### src/rtl/smvm_pkg.sv
// Shared definitions for the SMVM link: shape limits, field widths, state codes
// and the 9-bit field packing used by both the transmitter and SMVM itself.
package smvm_pkg;

   localparam int SMVM_K          = 4;
   localparam int SMVM_MAX_SHAPE  = 256;
   localparam int SMVM_GAP_CYCLES = 8;
   localparam int FIELD_W         = 9;
   localparam int VAL_W           = 8;
   localparam int OUT_W           = 12;

   localparam logic [3:0] ST_IDLE     = 4'd0;
   localparam logic [3:0] ST_HDR_ROWS = 4'd1;
   localparam logic [3:0] ST_HDR_COLS = 4'd2;
   localparam logic [3:0] ST_VEC      = 4'd3;
   localparam logic [3:0] ST_NZ_VAL   = 4'd4;
   localparam logic [3:0] ST_NZ_IDX   = 4'd5;
   localparam logic [3:0] ST_PAD_VAL  = 4'd6;
   localparam logic [3:0] ST_PAD_IDX  = 4'd7;
   localparam logic [3:0] ST_GAP      = 4'd8;

   // A link field carries the value in its top 8 bits and the ipv bit in bit 0
   function automatic logic [FIELD_W-1:0] pack_field(input logic [VAL_W-1:0] val,
                                                     input logic ipv);
      return {val, ipv};
   endfunction

   function automatic logic [VAL_W-1:0] unpack_val(input logic [FIELD_W-1:0] field);
      return field[FIELD_W-1:1];
   endfunction

   function automatic logic unpack_ipv(input logic [FIELD_W-1:0] field);
      return field[0];
   endfunction

endpackage

### src/rtl/smvm_stream_tx.sv
// Serialises one SMVM job (shape header, dense vector, padded entry list) onto the
// 8-bit val / ipv / valid link, then holds the link idle long enough for CAL/RST.
module smvm_stream_tx
   import smvm_pkg::*;
#(
   parameter int K          = SMVM_K,
   parameter int GAP_CYCLES = SMVM_GAP_CYCLES,
   parameter int MAX_SHAPE  = SMVM_MAX_SHAPE,
   localparam int SHAPE_W   = $clog2(MAX_SHAPE + 1)
) (
   input  logic               clk,
   input  logic               rst_n,
   input  logic               cmd_valid,
   output logic               cmd_ready,
   input  logic [SHAPE_W-1:0] cmd_rows,
   input  logic [SHAPE_W-1:0] cmd_cols,
   input  logic               vec_valid,
   output logic               vec_ready,
   input  logic [VAL_W-1:0]   vec_data,
   input  logic               nz_valid,
   output logic               nz_ready,
   input  logic [VAL_W-1:0]   nz_val,
   input  logic [SHAPE_W-1:0] nz_col,
   input  logic               nz_ipv,
   input  logic               nz_last,
   output logic [VAL_W-1:0]   tx_val,
   output logic               tx_ipv,
   output logic               tx_valid,
   output logic               busy,
   output logic               underrun
);

   localparam int GRP_W = (K > 1) ? $clog2(K) : 1;
   localparam int GAP_W = $clog2(GAP_CYCLES + 1);
   localparam logic [SHAPE_W-1:0] ONE_S   = 1;
   localparam logic [GRP_W-1:0]   ONE_G   = 1;
   localparam logic [GAP_W-1:0]   ONE_GAP = 1;

   logic [3:0]         state;
   logic [SHAPE_W-1:0] rows_q;
   logic [SHAPE_W-1:0] cols_q;
   logic [SHAPE_W-1:0] col_q;
   logic               last_q;
   logic [SHAPE_W-1:0] vec_cnt;
   logic [GRP_W-1:0]   grp_cnt;
   logic [GRP_W-1:0]   grp_next;
   logic [GAP_W-1:0]   gap_cnt;
   logic               vec_last;
   logic               gap_last;

   assign cmd_ready = (state == ST_IDLE);
   assign busy      = (state != ST_IDLE);
   assign vec_ready = (state == ST_VEC);
   assign nz_ready  = (state == ST_NZ_VAL);

   // Entry counter advances once per (val, col) pair, pads included
   always_comb begin
      grp_next = grp_cnt + ONE_G;
      if (grp_cnt == GRP_W'(K - 1))
         grp_next = '0;
      vec_last = (vec_cnt == (cols_q - ONE_S));
      gap_last = (gap_cnt == GAP_W'(GAP_CYCLES - 1));
   end

   // Link words are registered; each state emits the word for its own slot
   always_ff @(posedge clk) begin
      if (!rst_n) begin
         state    <= ST_IDLE;
         rows_q   <= '0;
         cols_q   <= '0;
         col_q    <= '0;
         last_q   <= 1'b0;
         vec_cnt  <= '0;
         grp_cnt  <= '0;
         gap_cnt  <= '0;
         underrun <= 1'b0;
         tx_val   <= '0;
         tx_ipv   <= 1'b0;
         tx_valid <= 1'b0;
      end else begin
         tx_val   <= '0;
         tx_ipv   <= 1'b0;
         tx_valid <= 1'b0;
         case (state)
            ST_IDLE: begin
               if (cmd_valid) begin
                  rows_q   <= cmd_rows;
                  cols_q   <= cmd_cols;
                  underrun <= 1'b0;
                  vec_cnt  <= '0;
                  grp_cnt  <= '0;
                  gap_cnt  <= '0;
                  state    <= ST_HDR_ROWS;
               end
            end
            ST_HDR_ROWS: begin
               {tx_val, tx_ipv} <= rows_q;
               tx_valid         <= 1'b1;
               state            <= ST_HDR_COLS;
            end
            ST_HDR_COLS: begin
               {tx_val, tx_ipv} <= cols_q;
               tx_valid         <= 1'b1;
               state            <= ST_VEC;
            end
            ST_VEC: begin
               tx_valid <= 1'b1;
               if (vec_valid)
                  {tx_val, tx_ipv} <= pack_field(vec_data, 1'b0);
               else
                  underrun <= 1'b1;
               vec_cnt <= vec_cnt + ONE_S;
               if (vec_last)
                  state <= ST_NZ_VAL;
            end
            // A starved slot becomes a zero pad entry so the frame keeps its cadence
            ST_NZ_VAL: begin
               tx_valid <= 1'b1;
               if (nz_valid) begin
                  {tx_val, tx_ipv} <= pack_field(nz_val, nz_ipv);
                  col_q            <= nz_col;
                  last_q           <= nz_last;
               end else begin
                  col_q    <= '0;
                  last_q   <= 1'b0;
                  underrun <= 1'b1;
               end
               state <= ST_NZ_IDX;
            end
            ST_NZ_IDX: begin
               {tx_val, tx_ipv} <= col_q;
               tx_valid         <= 1'b1;
               grp_cnt          <= grp_next;
               if (last_q && (grp_next == '0))
                  state <= ST_GAP;
               else if (last_q)
                  state <= ST_PAD_VAL;
               else
                  state <= ST_NZ_VAL;
            end
            ST_PAD_VAL: begin
               tx_valid <= 1'b1;
               state    <= ST_PAD_IDX;
            end
            ST_PAD_IDX: begin
               tx_valid <= 1'b1;
               grp_cnt  <= grp_next;
               state    <= (grp_next == '0) ? ST_GAP : ST_PAD_VAL;
            end
            ST_GAP: begin
               if (gap_last) begin
                  gap_cnt <= '0;
                  state   <= ST_IDLE;
               end else begin
                  gap_cnt <= gap_cnt + ONE_GAP;
               end
            end
            default: state <= ST_IDLE;
         endcase
      end
   end

endmodule
### config.mk
export PLATFORM = asap7
export DESIGN_NAME = smvm_stream_tx
export DESIGN_NICKNAME = d
export VERILOG_FILES = /design/src/rtl/smvm_pkg.sv /design/src/rtl/smvm_stream_tx.sv
export SDC_FILE = /design/constraint.sdc
export NUM_CORES = 1
export LEC_CHECK = 0
export ABC_AREA = 1
export BUFFER_PORTS_ARGS = -buffer_cell BUFx4_ASAP7_75t_R
export CORE_UTILIZATION = 57
export CORNER = TC
export CTS_CLUSTER_DIAMETER = 20
export CTS_CLUSTER_SIZE = 30
export DETAILED_ROUTE_END_ITERATION = 8
export MAX_ROUTING_LAYER = M5
export PLACE_DENSITY = 0.82
export SKIP_LAST_GASP = 1
export SLEW_MARGIN = 20
export SYNTH_ARGS = -nofsm -noshare
export SYNTH_HDL_FRONTEND = slang
export SYNTH_SLANG_ARGS = --single-unit
### constraint.sdc
# times in ps, capacitances in fF
create_clock -name clk -period 330 [get_ports clk]
set_clock_uncertainty 20 [all_clocks]
set_input_delay 49.5 -clock clk [delete_from_list [all_inputs] [get_ports clk]]
set_output_delay 49.5 -clock clk [all_outputs]
set_load 3 [all_outputs]
==> results.cfg, run 1 <==
[outcome]
status = finished, final reports clean

[global_route]
grt_pass1_vias = 3514
grtUsageTotal = 0.137
grt_pass1_wl_mm = 1.67
grt_max_degree = 22
grt-ovfl-total = 0

[logic_synthesis]
yosysSeqAreaShare = 0.352
synth_nets = 448
syn_inst = 398
ys_seq_elements = 58
yosys.area.top_type_share = 0.352
syn_area_um2 = 48.0
ys_top_cells_by_area = DFFHQNx1 (35%), OA21x2 (9.1%), INVx1 (7.5%)
synth_top_area_cell = DFFHQNx1
yosysWarnings = 1
yosys.cell_types.count = 32
syn_avg_cell_area_um2 = 0.121

[critical_path]
required_ps = 261
crit_path_max_incr_delay_ps = 65
criticalPathCategory = flip-flop to output pin
cp_cell_sequence = BUFx3 > NAND2x2 > NOR2x1 > INVx1 > BUFx4
cp_slowest_cell = DFFHQNx1
crit_path_start_kind = flip-flop
crit_arrival_ps = 246
worstPathMaxFanout = 4
cp-end-kind = output pin
rrSetupSlack_ps = 19

[clock_network]
clk_path_buf_depth = 2
clkSinkCount = 58
numCtsBuffers = 9
cts_tree = done
cts_htree_levels = 3
worstSkewPairLatency_ps = 62
clkTransAtPathRegs_ps = 31
cts_root_buf = BUFx2

[sta]
hold_viol = 0
period_needed_ps = 316
slew_headroom = 0.661
maxClockFrequency_ghz = 3.16
finalMaxSlewViolations = 0
min_period_over_period = 0.957
rsz0062_at_grt = no
final.setup.tns_ps = 0
worst_pin_slew_ps = 109
setup_viol = 0

[pwr]
fin_total_pwr_uw = 651
power_leakage_uw = 0.0569
swShare = 0.303
pwr-share-clk = 0.326
cellPowerDensity_mw_per_mm2 = 10800
ir_drop_mv = 3.99
p_comb_frac = 0.303
p_seq_frac = 0.371
switchingPower_uw = 197
p_int_uw = 453

[drt]
avgViaCountPerCell = 6.68
route.detailed.drc = 0
drtAntennaViolNets = 0
finalWirelength_mm = 1.04
drt_pass1_iterations = 4
wl_per_cell_um = 1.84
dr_total_vias = 3753
drt_iter0_drc = 57

[floorplanning]
core_area_um2 = 81.3
dieArea_um2 = 125
initial_core_util = 0.590
die_h_um = 11.2
num_rows = 33
die_w_um = 11.2
io_pins = 65

[place]
gp_congestion = 0.620
hpwl_um = 777
port_buffers = 64

[finish]
diodes = 0
drive_above_1_share = 0.415
area_delta_synth_final_pct = 25.5
final_common_cell = INVx1
layout_common_cells = INVx1 (80), BUFx4 (64), DFFHQNx1 (57), OA21x2 (43), NOR2x1 (31)
fillCellCount = 408
nets = 541

[worst_hold_path]
hold_path_class = input pin to flip-flop

[flow_run]
maxCapViolCount = 0
==> critical path: cells and delay by family, from the launching register on <==
| kind | cells | cell delay, ps |
|---|---|---|
| buffers and inverters | 3 | 77 |
| AND/OR/NAND/NOR | 2 | 42 |
| flip-flops | 1 | 65 |
==> Yosys cell counts <==
library cell and number:
XOR2x2 2, OA211x2 10, OA21x2 43, BUFx2 10, OA22x2 1, NAND2x1 19
AO21x1 16, OR4x1 1, NOR2x2 1, NAND2x2 4, BUFx3 1, AO221x1 5
NAND3x1 6, OAI21x1 20, AO32x1 13, AND2x4 1, XNOR2x2 2, AOI21x1 9
OR4x2 1, XOR2x1 2, DFFHQNx1 58, NOR2x1 31, BUFx4f 2, INVx1 82
AND2x2 19, AOI211x1 3, AND3x1 14, INVx2 2, AO22x1 10, BUFx6f 3
NOR3x1 5, AND3x2 2
==> metrics by stage <==
| step | utilization | cell area, um^2 | hold slack [ps] | instances | setup slack [ps] |
|---|---|---|---|---|---|
| final | 0.740 | 60.2 | 7.66 | 562 | 14.0 |
| after global routing | 0.740 | 60.2 | 2.59 | 562 | 3.03 |
| after CTS | 0.737 | 59.9 | 3.63 | 560 | 5.62 |
| after detailed placement | 0.687 | 55.8 | 33.7 | 522 | 22.6 |
| after global placement | 0.687 | 55.8 | 33.8 | 522 | 25.1 |
| after floorplan | - | 48.0 | 32.2 | 398 | 39.5 |
==> timing repair <==
item | CTS | global route
endpoints found under the setup margin | 1 | 3
setup buffers | 4 | 2
pin swaps | 0 | 1
resized for setup | 2 | 3
hold endpoints to repair | 18 | 0
hold buffers | 18 | 0
==> power groups by stage <==
stage | sequential [uW] | clock (uW) | combinational, uW
2_1_floorplan | 246 | 0 | 155
3_3_place_gp | 252 | 0 | 183
3_5_place_dp | 252 | 0 | 185
4_1_cts | 241 | 213 | 194
5_1_grt | 242 | 219 | 206
6_report | 241 | 212 | 197
==> path summary, 6_finish.rpt <==
check,start,to,cells after the start
max,state[0]$_SDFFE_PN0P_,busy,5
min,nz_last,last_q$_SDFFE_PN0P_,3
max reg2reg,cols_q[2]$_SDFFE_PN0P_,state[2]$_SDFFE_PN0P_,8
min reg2reg,gap_cnt[3]$_SDFFE_PN0P_,gap_cnt[3]$_SDFFE_PN0P_,1
==> per-layer routing <==
layer,vias to the layer above,routed length [um],track usage
M4,32,110,0.0351
M2,1999,398,0.239
M3,221,497,0.213
M7,-,0,-
M1,1501,-,-
M5,0,29,0.0256
M6,0,0,-
==> cell families after synthesis <==
family                    synth area share
AOI/OAI and AO/OA                    0.304
and+or+nand+nor                      0.215
buffers and inverters                0.108
DFF                                  0.352
xor gates and xnor gates            0.0207
==> cell type report <==
class                   count  area, um^2  area share
multi-input cells         240        26.0       0.433
clock buffers              16        2.33      0.0388
repair buffers             98        9.24       0.154
flip-flops and latches     58        16.9       0.281
inverters                  84        3.73      0.0620
well taps                  66        1.92      0.0320
==> registers in the layout (all words and copies together) (netlist names) <==
| signal | cells |
|---|---|
| rows_q | 9 |
| tx_valid | 1 |
| vec_cnt | 9 |
| state | 4 |
| col_q | 9 |
| gap_cnt | 4 |
| tx_ipv | 1 |
| last_q | 1 |
| underrun | 1 |
| grp_cnt | 2 |
| tx_val | 8 |
| cols_q | 9 |
No activity file was read; power rests on OpenSTA's default activity.
==> run 2, diff against run 1 <==
Settings changed: CORE_UTILIZATION 57 to 49, PLACE_DENSITY 0.82 to 0.72.
Clock period 330 ps to 368 ps, I/O delays scaled along.
==> results.cfg, run 2 (synthesis results as in run 1) <==
[critical_path]
required_ps = 293
crit_path_start_kind = flip-flop
cp-end-kind = output pin
r2r-end = vec_cnt[6]$_SDFFE_PN0P_
crit_arrival_ps = 278
rrSetupSlack_ps = 40
cp_cell_sequence = INVx1 > AND3x2 > BUFx4
criticalPathCategory = flip-flop to output pin
ff2ff_path_depth = 6
crit_path_max_incr_delay_ps = 80
cp_slowest_cell = DFFHQNx1
r2r_start = state[1]$_SDFFE_PN0P_
worstPathMaxFanout = 15

[pwr]
fin_total_pwr_uw = 540
cellPowerDensity_mw_per_mm2 = 9220
ir_drop_mv = 4.24
power_leakage_uw = 0.0536

[drt]
wl_m3_um = 440
wl_m2_um = 409
drt_iter0_drc = 85
wl_m4_um = 105
route.detailed.drc = 0
drtAntennaViolNets = 0
avgViaCountPerCell = 6.50
drt_pass1_iterations = 4
dr_total_vias = 3605
wl_per_cell_um = 1.79
finalWirelength_um = 992

[finish]
final_common_cell = INVx1
nets = 528
layout_common_cells = INVx1 (82), BUFx4 (64), DFFHQNx1 (58), OA21x2 (43), NOR2x1 (31)
diodes = 0
drive_above_1_share = 0.391
fillCellCount = 519
area_delta_synth_final_pct = 22.1
post_layout_nonfiller_instances = 555
final_util = 0.613

[global_route]
grt_pass1_wl_mm = 1.57
grt-ovfl-total = 0
grt_max_degree = 25
grtUsageTotal = 0.117
grt_pass1_vias = 3338

[clock_network]
cts_root_buf = BUFx2
clkTransAtPathRegs_ps = 34
postCtsResizedCells = 0
worstSkewPairLatency_ps = 64
clkSinkCount = 58
clk_path_buf_depth = 2
cts_tree = done
numCtsBuffers = 9
cts_htree_levels = 3

[sta]
min_period_over_period = 0.958
setup_viol = 0
period_needed_ps = 353
slew_headroom = 0.669
worst_pin_slew_ps = 106
maxClockFrequency_ghz = 2.84
rsz0062_at_grt = no
hold_viol = 0
final.setup.tns_ps = 0
finalMaxSlewViolations = 0
whs_ps = 4.37

[worst_hold_path]
hold_path_end = underrun$_SDFFE_PN0P_
whs_path_depth = 3
hold_path.startpoint = cmd_valid
hold_path_class = input pin to flip-flop

[place]
dp_cells = 522
hpwl_um = 776
gp_congestion = 0.614
port_buffers = 64

[floorplanning]
core_area_um2 = 95.5
initial_core_util = 0.502
die_w_um = 11.9
die_h_um = 11.9
io_pins = 65
num_rows = 36
dieArea_um2 = 141

[flow_run]
maxCapViolCount = 0

[outcome]
status = finished, final reports clean
## run 2: changes by cell type in the layout (fill, tap and decap cells not counted), moves of 2 or more
cell    previous run  this run
BUFx10             3         1
BUFx3             16         4
INVx1             80        82
BUFx2             28        26
BUFx4f             1         4
INVx2              4         2
## run 2: through the flow
step                      setup slack [ps]  area (um^2)
final                                 15.3         58.6
after CTS                             17.0         58.6
after global routing                  4.64         58.6
after floorplan                       77.5         48.0
after detailed placement              51.0         55.5
after global placement                57.1         55.5
## run 2: power by group
| group | internal (uW) | total [uW] | switching [uW] |
|---|---|---|---|
| Sequential | 205 | 218 | 13.0 |
| Clock | 83.8 | 155 | 71.6 |
| Combinational | 76.7 | 167 | 90.0 |
## run 2: what timing repair did
action,4_1_cts,5_1_grt
setup buffers,0,0
hold buffers,17,0
endpoints found under the hold margin,17,0
## run 2: critical path: cells and delay by family, from the launching register on
family                 cells  cell delay [ps]
DFF                        1               80
buffers and inverters      2               73
and+or+nand+nor            1               56
## run 2: layout make-up
cell class | instances | area (um^2) | share of cell area
clock buffers | 15 | 1.76 | 0.0301
clock inverters | 1 | 0.102 | 0.00174
inverters | 84 | 3.70 | 0.0632
multi-input cells | 240 | 25.9 | 0.442
flip-flops and latches | 58 | 16.9 | 0.289
well taps | 72 | 2.10 | 0.0358
repair buffers | 85 | 8.12 | 0.139
## run 2: worst max-delay path by stage
stage	from	endpoint	cells past startpoint
2_1_floorplan	vec_cnt[1]$_SDFFE_PN0P_	vec_cnt[8]$_SDFFE_PN0P_	7
3_3_place_gp	state[0]$_SDFFE_PN0P_	vec_cnt[6]$_SDFFE_PN0P_	6
3_5_place_dp	state[3]$_SDFFE_PN0P_	vec_cnt[6]$_SDFFE_PN0P_	6
4_1_cts	state[3]$_SDFFE_PN0P_	vec_ready	3
5_1_grt	state[3]$_SDFFE_PN0P_	vec_ready	3
6_report	state[1]$_SDFFE_PN0P_	vec_ready	3
## run 2: routing by layer
layer	GRT usage	vias up	share of wire
M7	-	-	0
M4	0.0275	33	0.11
M3	0.167	197	0.44
M6	-	0	0
M5	0.0299	0	0.036
M1	-	1474	-
M2	0.214	1901	0.41
==> run 3, diff against run 2 <==
Settings changed: CTS_BUF_LIST set to BUFx16f_ASAP7_75t_R.
==> results.cfg, run 3 (synthesis results as in run 1) <==
[outcome]
status = finished, final reports clean

[place]
dp_cells = 522
port_buffers = 64
hpwl_um = 776
gp_congestion = 0.614

[finish]
drive_above_1_share = 0.369
fillCellCount = 515
layout_common_cells = INVx1 (82), BUFx4 (64), DFFHQNx1 (58), OA21x2 (43), NOR2x1 (31)
final_common_cell = INVx1
post_layout_nonfiller_instances = 538
area_delta_synth_final_pct = 23.1
diodes = 0
final_util = 0.618
nets = 511

[critical_path]
cp_top_family = simple AND/OR/NAND/NOR gates
cp_num_buf_inv = 1
crit_arrival_ps = 254
crit_path_max_incr_delay_ps = 71
criticalPathCategory = flip-flop to output pin
cp_slowest_cell = DFFHQNx1
r2r-end = vec_cnt[6]$_SDFFE_PN0P_
crit_path_start_kind = flip-flop
r2r_start = state[3]$_SDFFE_PN0P_
cp_cell_sequence = AND2x2 > AND3x2 > BUFx4
cp-end-kind = output pin
ff2ff_path_depth = 6
required_ps = 293
worstPathMaxFanout = 15
rrSetupSlack_ps = 43

[pwr]
switchingPower_uw = 194
p_seq_frac = 0.333
pwr-share-clk = 0.422
ir_drop_mv = 3.56
fin_total_pwr_uw = 668
cellPowerDensity_mw_per_mm2 = 11300
swShare = 0.290
p_int_uw = 474
p_comb_frac = 0.245
power_leakage_uw = 0.0556

[sta]
maxClockFrequency_ghz = 3.04
setup_viol = 0
hold_viol = 0
rsz0062_at_grt = no
worst_pin_slew_ps = 107
slew_headroom = 0.666
finalMaxSlewViolations = 0
period_needed_ps = 329
final.setup.tns_ps = 0
min_period_over_period = 0.895

[floorplanning]
core_area_um2 = 95.5
dieArea_um2 = 141
num_rows = 36
die_w_um = 11.9
io_pins = 65
initial_core_util = 0.502
die_h_um = 11.9

[clock_network]
cts_tree = done
numCtsBuffers = 9
clk_path_buf_depth = 2
clkTransAtPathRegs_ps = 10
holdBufCountCts = 0
clkSinkCount = 58
cts_root_buf = BUFx16f
postCtsResizedCells = 0
cts_htree_levels = 3
worstSkewPairLatency_ps = 47
post-cts-setup-buffer-count = 0

[global_route]
grt_max_degree = 25
grt-ovfl-total = 0
grt_pass1_wl_mm = 1.56
grt_pass1_vias = 3281
grtUsageTotal = 0.116

[worst_hold_path]
whs_path_depth = 2
hold_path.startpoint = cmd_rows[6]
hold_path_class = input pin to flip-flop
hold_path_end = rows_q[6]$_SDFFE_PN0P_

[drt]
drtAntennaViolNets = 0
dr_total_vias = 3521
avgViaCountPerCell = 6.54
finalWirelength_um = 988
wl_per_cell_um = 1.84
drt_iter0_drc = 77
route.detailed.drc = 0
drt_pass1_iterations = 4

[flow_run]
maxCapViolCount = 0
[run 3: cell types whose count changed in the layout (fill, tap and decap cells not counted)]
cell	before	now
BUFx2	26	0
BUFx24	1	0
BUFx16f	0	10
BUFx4f	4	0
BUFx10	1	0
INVx2	2	7
[run 3: power groups by stage]
stage	clock network, uW	logic [uW]	registers, uW
after CTS	284	164	222
after detailed placement	0	164	226
after floorplan	0	139	221
after global routing	290	172	223
after global placement	0	163	226
final	282	164	222
[run 3: final cells by class]
type                            count  area, um^2  share of cell area
Tap cell                           72        2.10              0.0355
Clock inverter                      6       0.394             0.00666
Sequential cell                    58        16.9               0.286
Timing Repair Buffer               68        6.88               0.116
Clock buffer                       10        3.21              0.0543
Multi-Input combinational cell    240        25.9               0.438
Inverter                           84        3.70              0.0627
[run 3: how the worst max path moves through the flow]
stage | startpoint | end | depth (start not counted)
floorplan | vec_cnt[1]$_SDFFE_PN0P_ | vec_cnt[8]$_SDFFE_PN0P_ | 7
global placement | state[0]$_SDFFE_PN0P_ | vec_cnt[6]$_SDFFE_PN0P_ | 6
detailed placement | state[3]$_SDFFE_PN0P_ | vec_cnt[6]$_SDFFE_PN0P_ | 6
CTS | state[3]$_SDFFE_PN0P_ | vec_ready | 3
global route | state[3]$_SDFFE_PN0P_ | vec_ready | 3
finish | state[3]$_SDFFE_PN0P_ | vec_ready | 3
[run 3: worst reg2reg max path: stages (launching register included)]
cell and delay [ps]:
DFFHQNx1 71, AND2x2 35, AND3x2 55, INVx2 42, NAND2x2 44, NOR2x1 17
OA211x2 33
[run 3: stage by stage]
| step | area, um^2 | setup WS [ps] | hold slack [ps] |
|---|---|---|---|
| floorplan | 48.0 | 77.5 | 32.2 |
| global placement | 55.5 | 57.1 | 34.0 |
| detailed placement | 55.5 | 51.0 | 34.6 |
| CTS | 59.1 | 39.0 | 19.5 |
| global route | 59.1 | 29.3 | 17.1 |
| finish | 59.1 | 38.6 | 19.8 |
[run 3: layer usage]
| layer | track usage | wire, um | vias to the layer above |
|---|---|---|---|
| M2 | 0.215 | 414 | 1852 |
| M3 | 0.164 | 434 | 193 |
| M1 | - | - | 1440 |
| M5 | 0.0302 | 36 | 0 |
| M6 | - | 0 | 0 |
| M7 | - | 0 | - |
| M4 | 0.0283 | 103 | 36 |
